[config.mk]
export PLATFORM = asap7
export DESIGN_NAME = program_loader_flat
export DESIGN_NICKNAME = d
export VERILOG_FILES = /design/src/rtl/program_loader_pkg.sv /design/src/rtl/program_loader_if.sv /design/src/rtl/loader_checksum.sv /design/src/rtl/program_loader.sv /design/src/flat_wrapper.sv
export SDC_FILE = /design/constraint.sdc
export NUM_CORES = 1
export LEC_CHECK = 0
export BUFFER_PORTS_ARGS = -buffer_cell BUFx4_ASAP7_75t_R
export CAP_MARGIN = 10
export CORE_ASPECT_RATIO = 0.8
export CORE_UTILIZATION = 47
export CORNER = TC
export CTS_CLUSTER_SIZE = 20
export DETAILED_ROUTE_END_ITERATION = 6
export GPL_TIMING_DRIVEN = 0
export PLACE_DENSITY = 0.76
export SETUP_SLACK_MARGIN = 5.0
export SYNTH_ARGS = -nofsm -noshare
export SYNTH_HDL_FRONTEND = slang
export SYNTH_SLANG_ARGS = --single-unit
[constraint.sdc]
# times in ps, capacitances in fF
create_clock -name clk -period 350 [get_ports clk]
set_input_delay 70 -clock clk [delete_from_list [all_inputs] [get_ports clk]]
set_output_delay 70 -clock clk [all_outputs]
set_load 5 [all_outputs]
[src/rtl/program_loader_pkg.sv]
// program_loader_pkg: shared definitions for the boot-time program loader.
//   - state_e            : loader FSM state encoding
//   - *_DEFAULT          : default address width, data width and frame sync byte
//   - len_is_valid()     : frame length check (1 .. 2^ADD_WIDTH payload bytes)
package program_loader_pkg;

    typedef enum logic [2:0] {
        StIdle     = 3'd0,
        StLen      = 3'd1,
        StData     = 3'd2,
        StCsum     = 3'd3,
        StDone     = 3'd4,
        StErrFlush = 3'd5
    } state_e;

    localparam int unsigned ADD_WIDTH_DEFAULT = 7;
    localparam int unsigned WIDTH_DEFAULT     = 8;
    localparam logic [7:0]  SYNC_BYTE_DEFAULT = 8'hA5;

    // A length of zero is meaningless and anything above the memory depth would
    // make the address counter wrap inside a frame.
    function automatic logic len_is_valid(input int unsigned n, input int unsigned aw);
        return (n != 0) && (n <= (32'd1 << aw));
    endfunction

endpackage

[src/rtl/program_loader_if.sv]
// program_loader_if: load-link stream plus program-memory write port.
//   in_valid/in_data/in_ready : byte stream, transfer on in_valid && in_ready
//   pm_wr_en/pm_addr/pm_wr_data: registered program-memory write port
//   cpu_hold/load_done/load_err: boot status
// Modports: master = stream source / status sink, slave = the loader.
interface program_loader_if #(
    parameter int unsigned ADD_WIDTH = 7,
    parameter int unsigned WIDTH     = 8
) ();

    logic                 in_valid;
    logic [WIDTH-1:0]     in_data;
    logic                 in_ready;
    logic                 pm_wr_en;
    logic [ADD_WIDTH-1:0] pm_addr;
    logic [WIDTH-1:0]     pm_wr_data;
    logic                 cpu_hold;
    logic                 load_done;
    logic                 load_err;

    modport master (
        output in_valid, in_data,
        input  in_ready, pm_wr_en, pm_addr, pm_wr_data, cpu_hold, load_done, load_err
    );

    modport slave (
        input  in_valid, in_data,
        output in_ready, pm_wr_en, pm_addr, pm_wr_data, cpu_hold, load_done, load_err
    );

endinterface

[src/rtl/loader_checksum.sv]
// loader_checksum: running mod-2^WIDTH byte sum for the program loader.
// Only instantiated when PROGRAM_LOADER_CHECKSUM_EN is defined.
//   clk, rst : clock, asynchronous active-low reset
//   i_clear  : zero the sum (start of frame)
//   i_add    : add i_data to the sum
//   i_data   : byte to add, also the value compared against the sum
//   o_match  : current sum equals i_data
module loader_checksum #(
    parameter int unsigned WIDTH = 8
) (
    input  logic             clk,
    input  logic             rst,
    input  logic             i_clear,
    input  logic             i_add,
    input  logic [WIDTH-1:0] i_data,
    output logic             o_match
);

    logic [WIDTH-1:0] r_sum;

    always_ff @(posedge clk or negedge rst) begin
        if (!rst) begin
            r_sum <= '0;
        end else if (i_clear) begin
            r_sum <= '0;
        end else if (i_add) begin
            r_sum <= r_sum + i_data;
        end
    end

    assign o_match = (r_sum == i_data);

endmodule

[src/rtl/program_loader.sv]
// program_loader: boot-time writer for the byte-wide CPU program memory.
// Accepts frames of SYNC_BYTE, length N, N payload bytes [, checksum] and
// writes each payload byte to consecutive addresses from 0. Holds the CPU in
// reset until a complete, valid image has been written.
//   clk  : clock, all state on rising edge
//   rst  : asynchronous active-low reset
//   bus  : program_loader_if.slave (stream in, memory write port and status out)
// Build option: PROGRAM_LOADER_CHECKSUM_EN adds a trailing mod-256 checksum
// byte to the frame and the loader_checksum accumulator that verifies it.
module program_loader
    import program_loader_pkg::*;
#(
    parameter int unsigned      ADD_WIDTH = ADD_WIDTH_DEFAULT,
    parameter int unsigned      WIDTH     = WIDTH_DEFAULT,
    parameter logic [WIDTH-1:0] SYNC_BYTE = WIDTH'(SYNC_BYTE_DEFAULT)
) (
    input  logic            clk,
    input  logic            rst,
    program_loader_if.slave bus
);

    state_e               r_state, w_state_next;
    logic [ADD_WIDTH-1:0] r_addr, w_addr_next;
    logic [WIDTH-1:0]     r_remain, w_remain_next;
    logic                 r_pm_wr_en, w_pm_wr_en_next;
    logic [ADD_WIDTH-1:0] r_pm_addr, w_pm_addr_next;
    logic [WIDTH-1:0]     r_pm_wr_data, w_pm_wr_data_next;
    logic                 r_cpu_hold, w_cpu_hold_next;
    logic                 r_load_done, w_load_done_next;
    logic                 r_load_err, w_load_err_next;
    logic                 w_in_ready;
    logic                 w_xfer;
    logic                 w_is_sync;

    assign w_in_ready = (r_state != StErrFlush);
    assign w_xfer     = bus.in_valid && w_in_ready;
    assign w_is_sync  = (bus.in_data == SYNC_BYTE);

`ifdef PROGRAM_LOADER_CHECKSUM_EN
    logic w_csum_clear;
    logic w_csum_add;
    logic w_csum_match;

    loader_checksum #(
        .WIDTH (WIDTH)
    ) u_checksum (
        .clk     (clk),
        .rst     (rst),
        .i_clear (w_csum_clear),
        .i_add   (w_csum_add),
        .i_data  (bus.in_data),
        .o_match (w_csum_match)
    );
`endif

    always_ff @(posedge clk or negedge rst) begin
        if (!rst) begin
            r_state <= StIdle;
        end else begin
            r_state <= w_state_next;
        end
    end

    always_ff @(posedge clk or negedge rst) begin
        if (!rst) begin
            r_addr       <= '0;
            r_remain     <= '0;
            r_pm_wr_en   <= 1'b0;
            r_pm_addr    <= '0;
            r_pm_wr_data <= '0;
            r_cpu_hold   <= 1'b1;
            r_load_done  <= 1'b0;
            r_load_err   <= 1'b0;
        end else begin
            r_addr       <= w_addr_next;
            r_remain     <= w_remain_next;
            r_pm_wr_en   <= w_pm_wr_en_next;
            r_pm_addr    <= w_pm_addr_next;
            r_pm_wr_data <= w_pm_wr_data_next;
            r_cpu_hold   <= w_cpu_hold_next;
            r_load_done  <= w_load_done_next;
            r_load_err   <= w_load_err_next;
        end
    end

    always_comb begin
        w_state_next      = r_state;
        w_addr_next       = r_addr;
        w_remain_next     = r_remain;
        w_pm_wr_en_next   = 1'b0;
        w_pm_addr_next    = r_pm_addr;
        w_pm_wr_data_next = r_pm_wr_data;
        w_cpu_hold_next   = r_cpu_hold;
        w_load_done_next  = r_load_done;
        w_load_err_next   = r_load_err;
`ifdef PROGRAM_LOADER_CHECKSUM_EN
        w_csum_clear      = 1'b0;
        w_csum_add        = 1'b0;
`endif

        case (r_state)
            // DONE behaves like IDLE except that the CPU is released; a new
            // sync byte restarts the load either way.
            StIdle, StDone: begin
                if (w_xfer && w_is_sync) begin
                    w_addr_next      = '0;
                    w_cpu_hold_next  = 1'b1;
                    w_load_done_next = 1'b0;
                    w_load_err_next  = 1'b0;
                    w_state_next     = StLen;
`ifdef PROGRAM_LOADER_CHECKSUM_EN
                    w_csum_clear     = 1'b1;
`endif
                end
            end

            StLen: begin
                if (w_xfer) begin
                    if (len_is_valid(32'(bus.in_data), ADD_WIDTH)) begin
                        w_remain_next = bus.in_data;
                        w_state_next  = StData;
                    end else begin
                        w_state_next  = StErrFlush;
                    end
                end
            end

            StData: begin
                if (w_xfer) begin
                    w_pm_wr_en_next   = 1'b1;
                    w_pm_addr_next    = r_addr;
                    w_pm_wr_data_next = bus.in_data;
                    w_addr_next       = r_addr + ADD_WIDTH'(1);
                    w_remain_next     = r_remain - WIDTH'(1);
`ifdef PROGRAM_LOADER_CHECKSUM_EN
                    w_csum_add        = 1'b1;
`endif
                    if (r_remain == WIDTH'(1)) begin
`ifdef PROGRAM_LOADER_CHECKSUM_EN
                        w_state_next     = StCsum;
`else
                        w_state_next     = StDone;
                        w_cpu_hold_next  = 1'b0;
                        w_load_done_next = 1'b1;
`endif
                    end
                end
            end

`ifdef PROGRAM_LOADER_CHECKSUM_EN
            StCsum: begin
                if (w_xfer) begin
                    if (w_csum_match) begin
                        w_state_next     = StDone;
                        w_cpu_hold_next  = 1'b0;
                        w_load_done_next = 1'b1;
                    end else begin
                        w_state_next     = StErrFlush;
                    end
                end
            end
`endif

            // Single stall cycle; already-written memory is left as is.
            StErrFlush: begin
                w_state_next    = StIdle;
                w_load_err_next = 1'b1;
                w_cpu_hold_next = 1'b1;
            end

            default: begin
                w_state_next = StIdle;
            end
        endcase
    end

    assign bus.in_ready   = w_in_ready;
    assign bus.pm_wr_en   = r_pm_wr_en;
    assign bus.pm_addr    = r_pm_addr;
    assign bus.pm_wr_data = r_pm_wr_data;
    assign bus.cpu_hold   = r_cpu_hold;
    assign bus.load_done  = r_load_done;
    assign bus.load_err   = r_load_err;

endmodule

[src/flat_wrapper.sv]
// flat-port wrapper written by rule: the top's interface ports become plain ports
module program_loader_flat import program_loader_pkg::*;
#(
    parameter int unsigned      ADD_WIDTH = ADD_WIDTH_DEFAULT,
    parameter int unsigned      WIDTH     = WIDTH_DEFAULT,
    parameter logic [WIDTH-1:0] SYNC_BYTE = WIDTH'(SYNC_BYTE_DEFAULT)
)
  (clk, rst, bus_in_valid, bus_in_data, bus_in_ready, bus_pm_wr_en, bus_pm_addr, bus_pm_wr_data, bus_cpu_hold, bus_load_done, bus_load_err);
  program_loader_if #(.ADD_WIDTH(ADD_WIDTH), .WIDTH(WIDTH)) bus_i ();
  input  logic clk;
  input  logic rst;
  input wire logic [$bits(bus_i.in_valid)-1:0] bus_in_valid;
  input wire logic [$bits(bus_i.in_data)-1:0] bus_in_data;
  output wire logic [$bits(bus_i.in_ready)-1:0] bus_in_ready;
  output wire logic [$bits(bus_i.pm_wr_en)-1:0] bus_pm_wr_en;
  output wire logic [$bits(bus_i.pm_addr)-1:0] bus_pm_addr;
  output wire logic [$bits(bus_i.pm_wr_data)-1:0] bus_pm_wr_data;
  output wire logic [$bits(bus_i.cpu_hold)-1:0] bus_cpu_hold;
  output wire logic [$bits(bus_i.load_done)-1:0] bus_load_done;
  output wire logic [$bits(bus_i.load_err)-1:0] bus_load_err;
  assign bus_i.in_valid = bus_in_valid;
  assign bus_i.in_data = bus_in_data;
  assign bus_in_ready = bus_i.in_ready;
  assign bus_pm_wr_en = bus_i.pm_wr_en;
  assign bus_pm_addr = bus_i.pm_addr;
  assign bus_pm_wr_data = bus_i.pm_wr_data;
  assign bus_cpu_hold = bus_i.cpu_hold;
  assign bus_load_done = bus_i.load_done;
  assign bus_load_err = bus_i.load_err;
  program_loader #(.ADD_WIDTH(ADD_WIDTH), .WIDTH(WIDTH), .SYNC_BYTE(SYNC_BYTE)) u_core (.clk(clk), .rst(rst), .bus(bus_i));
endmodule
==> results of run 1 <==
==> final timing paths <==
path                                    startpoint                     to  cells past startpoint
worst min register to register  u_core.r_remain[7]     u_core.r_remain[7]                      1
worst max-delay path             u_core.r_state[2]       u_core.r_addr[6]                      6
min in group clk                    bus_in_data[4]     u_core.r_remain[4]                      3
worst min-delay path                           rst  u_core.bus.pm_addr[6]                      1
max in group asynchronous                      rst    u_core.bus.cpu_hold                      1
worst max register to register   u_core.r_state[2]       u_core.r_addr[6]                      6
==> cell families after synthesis <==
group	count (synthesis)	synth area share [%]
xor gates and xnor gates	1	0.542
buffers and inverters	38	7.29
other	1	0.148
AOI/OAI and AO/OA	62	25.0
and+or+nand+nor	62	19.6
DFF	37	47.4
==> registers in the layout, summed over array words and instances, names as in the netlist <==
signal,count
u_core.r_state,3
u_core.r_addr,7
u_core.bus.pm_wr_en,1
u_core.bus.cpu_hold,1
u_core.r_remain,8
u_core.bus.load_done,1
u_core.bus.load_err,1
u_core.bus.pm_addr,7
u_core.bus.pm_wr_data,8
==> final cells by class <==
| cell class | count | area share (%) |
|---|---|---|
| plain buffers | 9 | 2.29 |
| clock buffers | 6 | 1.57 |
| clock inverters | 1 | 0.201 |
| inverters | 29 | 3.65 |
| multi-input cells | 125 | 36.8 |
| flip-flops and latches | 37 | 38.6 |
| well taps | 50 | 4.01 |
| tie cells | 37 | 4.45 |
| repair buffers | 30 | 8.43 |
==> placed cells by master (no fill, tap or decap), types with 2 or more instances in the layout <==
master,synthesis,layout
AND2x2,16,16
AND3x1,12,12
AND4x1,2,2
AO21x1,16,16
AO31x2,3,3
AO32x1,3,3
AOI21x1,7,7
AOI22x1,3,3
BUFx2,3,8
BUFx3,4,4
BUFx4,0,30
DFFASRHQNx1,37,37
INVx1,26,26
INVx2,2,2
INVx3,1,2
NAND2x1,11,11
NAND3x1,2,2
OA211x2,5,5
OA21x2,10,10
OAI21x1,6,6
OAI22x1,6,6
OR2x2,2,2
OR3x1,9,9
OR4x1,3,3
TIEHIx1,1,37
==> power breakdown <==
part / internal (µW) / switching, µW
registers: 189 / 37.7
logic: 135 / 158
clock network: 27.7 / 41.2
==> metrics by stage <==
stage / cells / power [µW] / worst slack (ps)
3_5_place_dp: 317 / 524 / 39.6
6_report: 324 / 588 / 54.5
2_1_floorplan: 237 / 450 / 72.7
4_1_cts: 324 / 590 / 53.8
3_3_place_gp: 317 / 520 / 39.8
5_1_grt: 324 / 608 / 46.6
==> worst reg2reg max path, delay by kind of cell (launching register included) <==
kind | cells | stage delay (ps)
xor+xnor | 1 | 38
buf+inv | 2 | 53
simple gates | 3 | 105
flops | 1 | 85
==> routing by layer <==
| metal | part of all wire (%) | global-route usage [%] | up-vias |
|---|---|---|---|
| M3 | 46 | 13.1 | 139 |
| M4 | 9.6 | 2.19 | 26 |
| M5 | 3.7 | 2.41 | 0 |
| M2 | 40 | 16.6 | 1138 |
| M6 | 0 | 0 | 0 |
| M7 | 0 | 0 | - |
| M1 | - | - | 798 |
==> impl_metrics.yaml, run 1 <==
cts:
  postCtsSetupBuffers: 0
  cts_buffers: 5
  cts_htree_levels: 2
  cts-root-buf: "BUFx2"
  cts_sinks: 37
  cts_hold_buffers: 0
  cts_tree: "done"
  clk_path_buf_depth: 2
  path_clk_slew_ps: 34
  clock_latency_ps: 53
  post_cts_resized: 0
timing:
  fmax_mhz: 3380
  slew-limit-headroom_pct: 70.3
  period_minus_slack_ps: 295
  finalHoldViolCount: 0
  rsz0062_at_grt: "false"
  post-route-period-util_pct: 84.4
  fin_setup_tns_ps: 0
  worstMarginPinSlew_ps: 95.1
  setup_viol: 0
  fin_hold_ws_ps: 24.1
  clock_skew_ps: 4.74
  maxSlewViolCount: 0
critical_path:
  crit_family: "simple AND/OR/NAND/NOR gates"
  r2r_slack_ps: 55
  start_kind: "register"
  end_kind: "register"
  worstPathRequired_ps: 388
  worst_ep_arrival_time_ps: 333
  critical_path.max_stage_delay_ps: 85
  cp_cell_sequence: "INVx2, OR4x1, BUFx3, OR4x1, XOR2x2, AND2x4"
  slowest_stage: "DFFASRHQNx1"
  crit_top_cell: "OR4x1"
  crit_path_max_fanout: 9
  path_buf_inv: 2
  critical_path_class: "reg2reg"
global_routing:
  grt_max_degree: 38
  grt_pass1_wl_um: 864
  grt_overflow: 0
  grt_usage_pct: 7.02
  grt_pass1_vias: 1842
placed_design:
  io_buffer_count: 30
  dp_hpwl_um: 397
  place_congestion: 0.537
  place_area_um2: 35.7
yosys:
  ys_seq_elements: 37
  synth_area_um2: 29.6
  synth.distinct_cells: 35
  syn_inst: 201
  synth_common_cells: "DFFASRHQNx1, INVx1, AND2x2, AO21x1, AND3x1"
  synth_top_area_share_pct: 47.4
  avgSynthCellArea_um2: 0.147
  yosysWarnings: 1
  yosys.area.top_type: "DFFASRHQNx1"
  ys_dominant_reg_cell: "DFFASRHQNx1"
  yosys-top-cells-area: "DFFASRHQNx1, AND2x2, AO21x1, INVx1, AND3x1"
  yosysMostFrequentCell: "DFFASRHQNx1"
  ys_seq_area_share_pct: 47.4
  ys_async_sr_fraction_pct: 100
detailed_routing:
  vias_per_cell: 6.48
  m3_length_um: 251
  routedWlPerCell_um: 1.67
  wl_m4_um: 52
  ant_nets: 0
  vias: 2101
  drt_pass1_iterations: 3
  drc: 0
  m2Wirelength_um: 217
  wl_um: 542
  drt_iter0_drc: 53
power:
  ir_worst_vdd_v: 0.00370
  powerDensity_nw_per_um2: 16200
  p_leak_uw: 0.0262
final_layout:
  layout.nets: 285
  antenna_cells: 0
  fillers: 316
  final_cell_area_um2: 36.3
  drive_gt1_share_pct: 33.2
  area_growth_pct: 22.8
  final_util_pct: 61.2
  multi_input_area_um2: 13.4
  seq_area_um2: 14.0
floorplanning:
  core_um2: 59.4
  rows: 25
  die_area_um2: 98.9
  die_y_um: 9.10
  io_pins: 31
  initial_core_util_pct: 49.8
  die_w_um: 10.9
status:
  status: "completed"
job:
  cap_violations: 0
hold_path:
  hold_path.class: "in2async"
Power figures use the tool's default switching activity.
==> inputs of run 2 (changes only) <==
--- a/config.mk
+++ b/config.mk
@@ -13,7 +13,7 @@
 export CTS_CLUSTER_SIZE = 20
 export DETAILED_ROUTE_END_ITERATION = 6
 export GPL_TIMING_DRIVEN = 0
-export PLACE_DENSITY = 0.76
+export PLACE_DENSITY = 0.78
 export SETUP_SLACK_MARGIN = 5.0
 export SYNTH_ARGS = -nofsm -noshare
 export SYNTH_HDL_FRONTEND = slang
==> constraint.sdc (replaced) <==
# times in ps, capacitances in fF
create_clock -name clk -period 240 [get_ports clk]
set_input_delay 48 -clock clk [delete_from_list [all_inputs] [get_ports clk]]
set_output_delay 48 -clock clk [all_outputs]
set_load 5 [all_outputs]
==> impl_metrics.yaml, run 2 (synthesis gave the netlist of run 1 again) <==
status:
  status: "complete, but fails checks"
  violations: "negative setup slack"
timing:
  rsz0062_at_grt: "true"
  setup_viol: 34
  worstMarginPinSlew_ps: 106
  maxSlewViolCount: 0
  slew-limit-headroom_pct: 66.8
  finalHoldViolCount: 0
  fin_ws_ps: -29.0
  clock_skew_ps: 5.23
  post-route-period-util_pct: 112
  fin_setup_tns_ps: -578
  period_minus_slack_ps: 269
  fmax_mhz: 3720
  fin_hold_ws_ps: 13.8
hold_path:
  hold_path.class: "in2async"
cts:
  clk_path_buf_depth: 2
  path_clk_slew_ps: 37
  cts_buffers: 5
  cts_sinks: 37
  cts_htree_levels: 2
  cts_tree: "done"
  clock_latency_ps: 56
  cts-root-buf: "BUFx2"
critical_path:
  crit_path_max_fanout: 4
  worst_ep_arrival_time_ps: 312
  start_kind: "register"
  critical_path_class: "reg2reg"
  end_kind: "register"
  worstPathRequired_ps: 283
  reg2regPathDepth: 7
power:
  ir_worst_vdd_v: 0.00595
  p_leak_uw: 0.0412
  power_switching_uw: 398
  powerDensity_nw_per_um2: 23400
  p_sw_share_pct: 39.2
  clkPwrFrac_pct: 10.3
  p_seq_share_pct: 31.8
  pwr-share-comb_pct: 57.9
  internal-power_uw: 617
final_layout:
  drive_gt1_share_pct: 45.9
  layout.nets: 328
  antenna_cells: 0
  area_growth_pct: 46.8
  fillers: 273
  multi_input_area_um2: 14.5
  most-common-layout-cells: "DFFASRHQNx1, TIEHIx1, BUFx4"
  final_util_pct: 73.1
  seq_area_um2: 14.0
placed_design:
  dp_slack_ps: -50.2
  dp_hpwl_um: 406
  io_buffer_count: 30
  place_congestion: 0.564
floorplanning:
  die_w_um: 10.9
  die_y_um: 9.10
  die_area_um2: 98.9
  core_um2: 59.4
  io_pins: 31
  initial_core_util_pct: 49.8
  rows: 25
global_routing:
  grt_use_m2_pct: 18.6
  grt_usage_pct: 8.12
  grt.m3_usage_pct: 16.0
  top_usage_layer: "M2"
  grt_pass1_wl_um: 1000
  grt_pass1_vias: 2145
  grt_max_degree: 38
  grt_overflow: 0
  grtUsagem4_pct: 2.07
job:
  cap_violations: 0
detailed_routing:
  drc: 0
  ant_nets: 0
  wl_um: 649
  vias_per_cell: 6.51
  routedWlPerCell_um: 1.76
  drt_iter0_drc: 114
  drt_pass1_iterations: 3
  vias: 2394
-- run 2: cell types whose count changed in the layout (fill, tap and decap cells not counted), moves of 4 or more --
cell	delta
AND2x2	-4
AND2x4	+4
AND3x1	-4
BUFx12f	+5
BUFx3	+21
BUFx6f	+20
-- run 2: power groups by stage --
stage	Combinational [µW]	Clock [µW]	Sequential, µW
6_report	587	104	323
5_1_grt	608	111	327
4_1_cts	538	105	321
3_5_place_dp	437	0	339
3_3_place_gp	432	0	337
2_1_floorplan	335	0	332
-- run 2: layout make-up --
cell class / count / share of cell area, %
timing repair buffer: 72 / 18.3
buffer: 9 / 3.83
inverter: 29 / 3.39
clock inverter: 2 / 0.369
tap: 50 / 3.36
sequential: 37 / 32.3
clock buffer: 6 / 1.24
timing repair inverter: 1 / 0.235
tie: 37 / 3.73
multi-input combinational: 125 / 33.3
-- run 2: final timing paths --
| path | startpoint | endpoint | slack, ps |
|---|---|---|---|
| hold reg to reg | u_core.r_remain[7] | u_core.r_remain[7] | 55 |
| setup / recovery | u_core.r_state[0] | u_core.r_addr[6] | -29 |
| setup reg to reg | u_core.r_state[0] | u_core.r_addr[6] | -29 |
| max in group asynchronous | rst | u_core.bus.cpu_hold | 161 |
| hold / removal | rst | u_core.r_addr[6] | 14 |
| min in group clk | bus_in_data[4] | u_core.r_remain[4] | 19 |
-- run 2: per-layer routing --
metal  wire length (µm)  up-vias
M3                  320      149
M6                    0        0
M7                    0        -
M1                    -      884
M2                  243     1335
M5                   22        0
M4                   61       26
-- run 2: stage by stage --
step	cell area, µm²	cells	power (µW)
final	43.4	368	1020
after CTS	40.5	351	964
after global placement	36.2	317	769
after floorplan	31.7	237	667
after global routing	43.4	368	1050
after detailed placement	36.2	317	775
-- run 2: worst max-delay path, cell delays in order (launching register included) --
cell and delay, ps:
DFFASRHQNx1 65, BUFx6f 23, INVx5 7, OR4x1 40, BUFx6f 22, OR4x1 44
XOR2x2 37, AND2x4 18
-- run 2: repair_timing --
item | CTS | global route
resized for setup | 21 | 28
setup buffers | 26 | 13
endpoints found under the setup margin | 35 | 36
gates cloned | 0 | 3
pin swaps | 18 | 18
hold endpoints to repair | 0 | 1
hold buffers | 0 | 1
==> inputs of run 3 (changes only) <==
--- a/config.mk
+++ b/config.mk
@@ -13,7 +13,7 @@
 export CTS_CLUSTER_SIZE = 20
 export DETAILED_ROUTE_END_ITERATION = 6
 export GPL_TIMING_DRIVEN = 0
-export PLACE_DENSITY = 0.78
+export PLACE_DENSITY = 0.71
 export SETUP_SLACK_MARGIN = 5.0
 export SYNTH_ARGS = -nofsm -noshare
 export SYNTH_HDL_FRONTEND = slang
==> impl_metrics.yaml, run 3 (synthesis gave the netlist of run 1 again) <==
detailed_routing:
  vias_per_cell: 6.28
  drt_pass1_iterations: 4
  top_layer: "M5"
  wl_m4_um: 62
  m3_length_um: 294
  wl_um: 630
  ant_nets: 0
  vias: 2267
  routedWlPerCell_um: 1.75
  drc: 0
  drt_iter0_drc: 105
  m2Wirelength_um: 249
global_routing:
  grt_max_degree: 38
  grt_pass1_wl_um: 978
  grt_pass1_vias: 2087
  grt_overflow: 0
  grt_usage_pct: 7.77
critical_path:
  cp_cell_sequence: "BUFx6f, OR4x1, BUFx6f, OR4x1, XOR2x2, AND2x4"
  crit_path_max_fanout: 4
  startpoint: "u_core.r_state[1]"
  reg2reg_to: "u_core.r_addr[6]"
  critical_path.max_stage_delay_ps: 67
  crit_path_end: "u_core.r_addr[6]"
  critical_path_class: "reg2reg"
  worstPathRequired_ps: 279
  r2r_start: "u_core.r_state[1]"
  slowest_stage: "DFFASRHQNx1"
  r2r_slack_ps: -28
  crit_family: "simple AND/OR/NAND/NOR gates"
  path_buf_inv: 2
  end_kind: "register"
  cp_num_cells: 6
  start_kind: "register"
  worst_ep_arrival_time_ps: 307
  reg2regPathDepth: 6
floorplanning:
  core_um2: 59.4
  rows: 25
  initial_core_util_pct: 49.8
  die_area_um2: 98.9
  io_pins: 31
  die_y_um: 9.10
  die_w_um: 10.9
hold_path:
  hold_path.class: "in2async"
timing:
  clock_skew_ps: 5.21
  finalHoldViolCount: 0
  worstMarginPinSlew_ps: 96.6
  fin_hold_ws_ps: 14.8
  period_minus_slack_ps: 268
  maxSlewViolCount: 0
  fin_ws_ps: -28.0
  setup_viol: 29
  rsz0062_at_grt: "true"
  fmax_mhz: 3730
  post-route-period-util_pct: 112
  slew-limit-headroom_pct: 69.8
power:
  power_switching_uw: 385
  p_sw_share_pct: 39.4
  powerDensity_nw_per_um2: 23300
  internal-power_uw: 592
  p_leak_uw: 0.0384
  p_seq_share_pct: 32.8
  pwr-share-comb_pct: 56.5
  ir_worst_vdd_v: 0.00741
  clkPwrFrac_pct: 10.7
final_layout:
  most-common-layout-cells: "DFFASRHQNx1, TIEHIx1, BUFx4"
  layout.nets: 321
  final_cell_area_um2: 42.0
  area_growth_pct: 41.8
  fillers: 313
  antenna_cells: 0
  drive_gt1_share_pct: 43.4
  final_util_pct: 70.6
cts:
  cts_sinks: 37
  clock_latency_ps: 54
  cts-root-buf: "BUFx2"
  cts_buffers: 5
  path_clk_slew_ps: 37
  cts_tree: "done"
  clk_path_buf_depth: 2
  cts_htree_levels: 2
placed_design:
  place_congestion: 0.548
  place_area_um2: 36.2
  dp_hpwl_um: 395
  io_buffer_count: 30
job:
  cap_violations: 0
status:
  status: "complete, but fails checks"
  violations: "negative setup slack"
==> run 3: changes by cell type in the layout (fill, tap and decap cells not counted), sizes merged <==
cell | before | now
OR3 | 10 | 11
BUF | 87 | 79
==> run 3: metal layers <==
metal / vias to the layer above / track usage [%]
M1: 873 / -
M2: 1230 / 18.4
M3: 136 / 15.0
M4: 28 / 2.15
M5: 0 / 2.32
M6: 0 / 0
M7: - / 0
==> run 3: worst register-to-register path, stage delays in order, from the launching register on <==
cell	delay [ps]
DFFASRHQNx1	67
BUFx6f	24
OR4x1	40
BUFx6f	22
OR4x1	44
XOR2x2	38
AND2x4	18
==> run 3: area by class of cell <==
| cell class | instances | area, µm² | area share, % |
|---|---|---|---|
| Buffer | 9 | 1.60 | 3.82 |
| Sequential cell | 37 | 14.0 | 33.4 |
| Multi-Input combinational cell | 126 | 14.0 | 33.4 |
| Inverter | 29 | 1.46 | 3.47 |
| Timing Repair inverter | 1 | 0.0875 | 0.208 |
| Clock inverter | 2 | 0.160 | 0.382 |
| Tap cell | 50 | 1.46 | 3.47 |
| Tie cell | 37 | 1.62 | 3.86 |
| Timing Repair Buffer | 64 | 7.00 | 16.7 |
| Clock buffer | 6 | 0.539 | 1.29 |
==> run 3: worst min path at each step <==
stage | startpoint | to | cells after the start
detailed placement | u_core.r_remain[7] | u_core.r_remain[7] | 1
finish | rst | u_core.bus.pm_addr[6] | 2
global placement | u_core.r_remain[7] | u_core.r_remain[7] | 1
floorplan | rst | u_core.bus.cpu_hold | 0
CTS | rst | u_core.bus.pm_addr[4] | 1
global route | rst | u_core.r_state[2] | 2
==> run 3: power by group through the flow <==
| stage | sequential (µW) | combinational, µW | clock (µW) |
|---|---|---|---|
| global route | 325 | 574 | 109 |
| detailed placement | 338 | 437 | 0 |
| finish | 321 | 552 | 104 |
| floorplan | 332 | 335 | 0 |
| global placement | 337 | 434 | 0 |
| CTS | 320 | 530 | 105 |
==> run 3: repair_timing <==
| action | CTS | global route |
|---|---|---|
| gates resized for setup | 33 | 10 |
| setup buffers | 22 | 9 |
| pin swaps | 16 | 20 |
| hold endpoints to repair | 0 | 5 |
| cloned | 3 | 1 |
| endpoints found under the setup margin | 35 | 34 |
| hold buffers | 0 | 1 |
==> run 3: per-stage QoR <==
step	total power (µW)	TNS (ps)	setup WS (ps)	instances
2_1_floorplan	667	-155	-32.0	237
3_3_place_gp	771	-706	-47.9	317
3_5_place_dp	775	-751	-48.8	317
4_1_cts	955	-334	-25.5	350
5_1_grt	1010	-614	-33.0	361
6_report	977	-487	-28.0	361
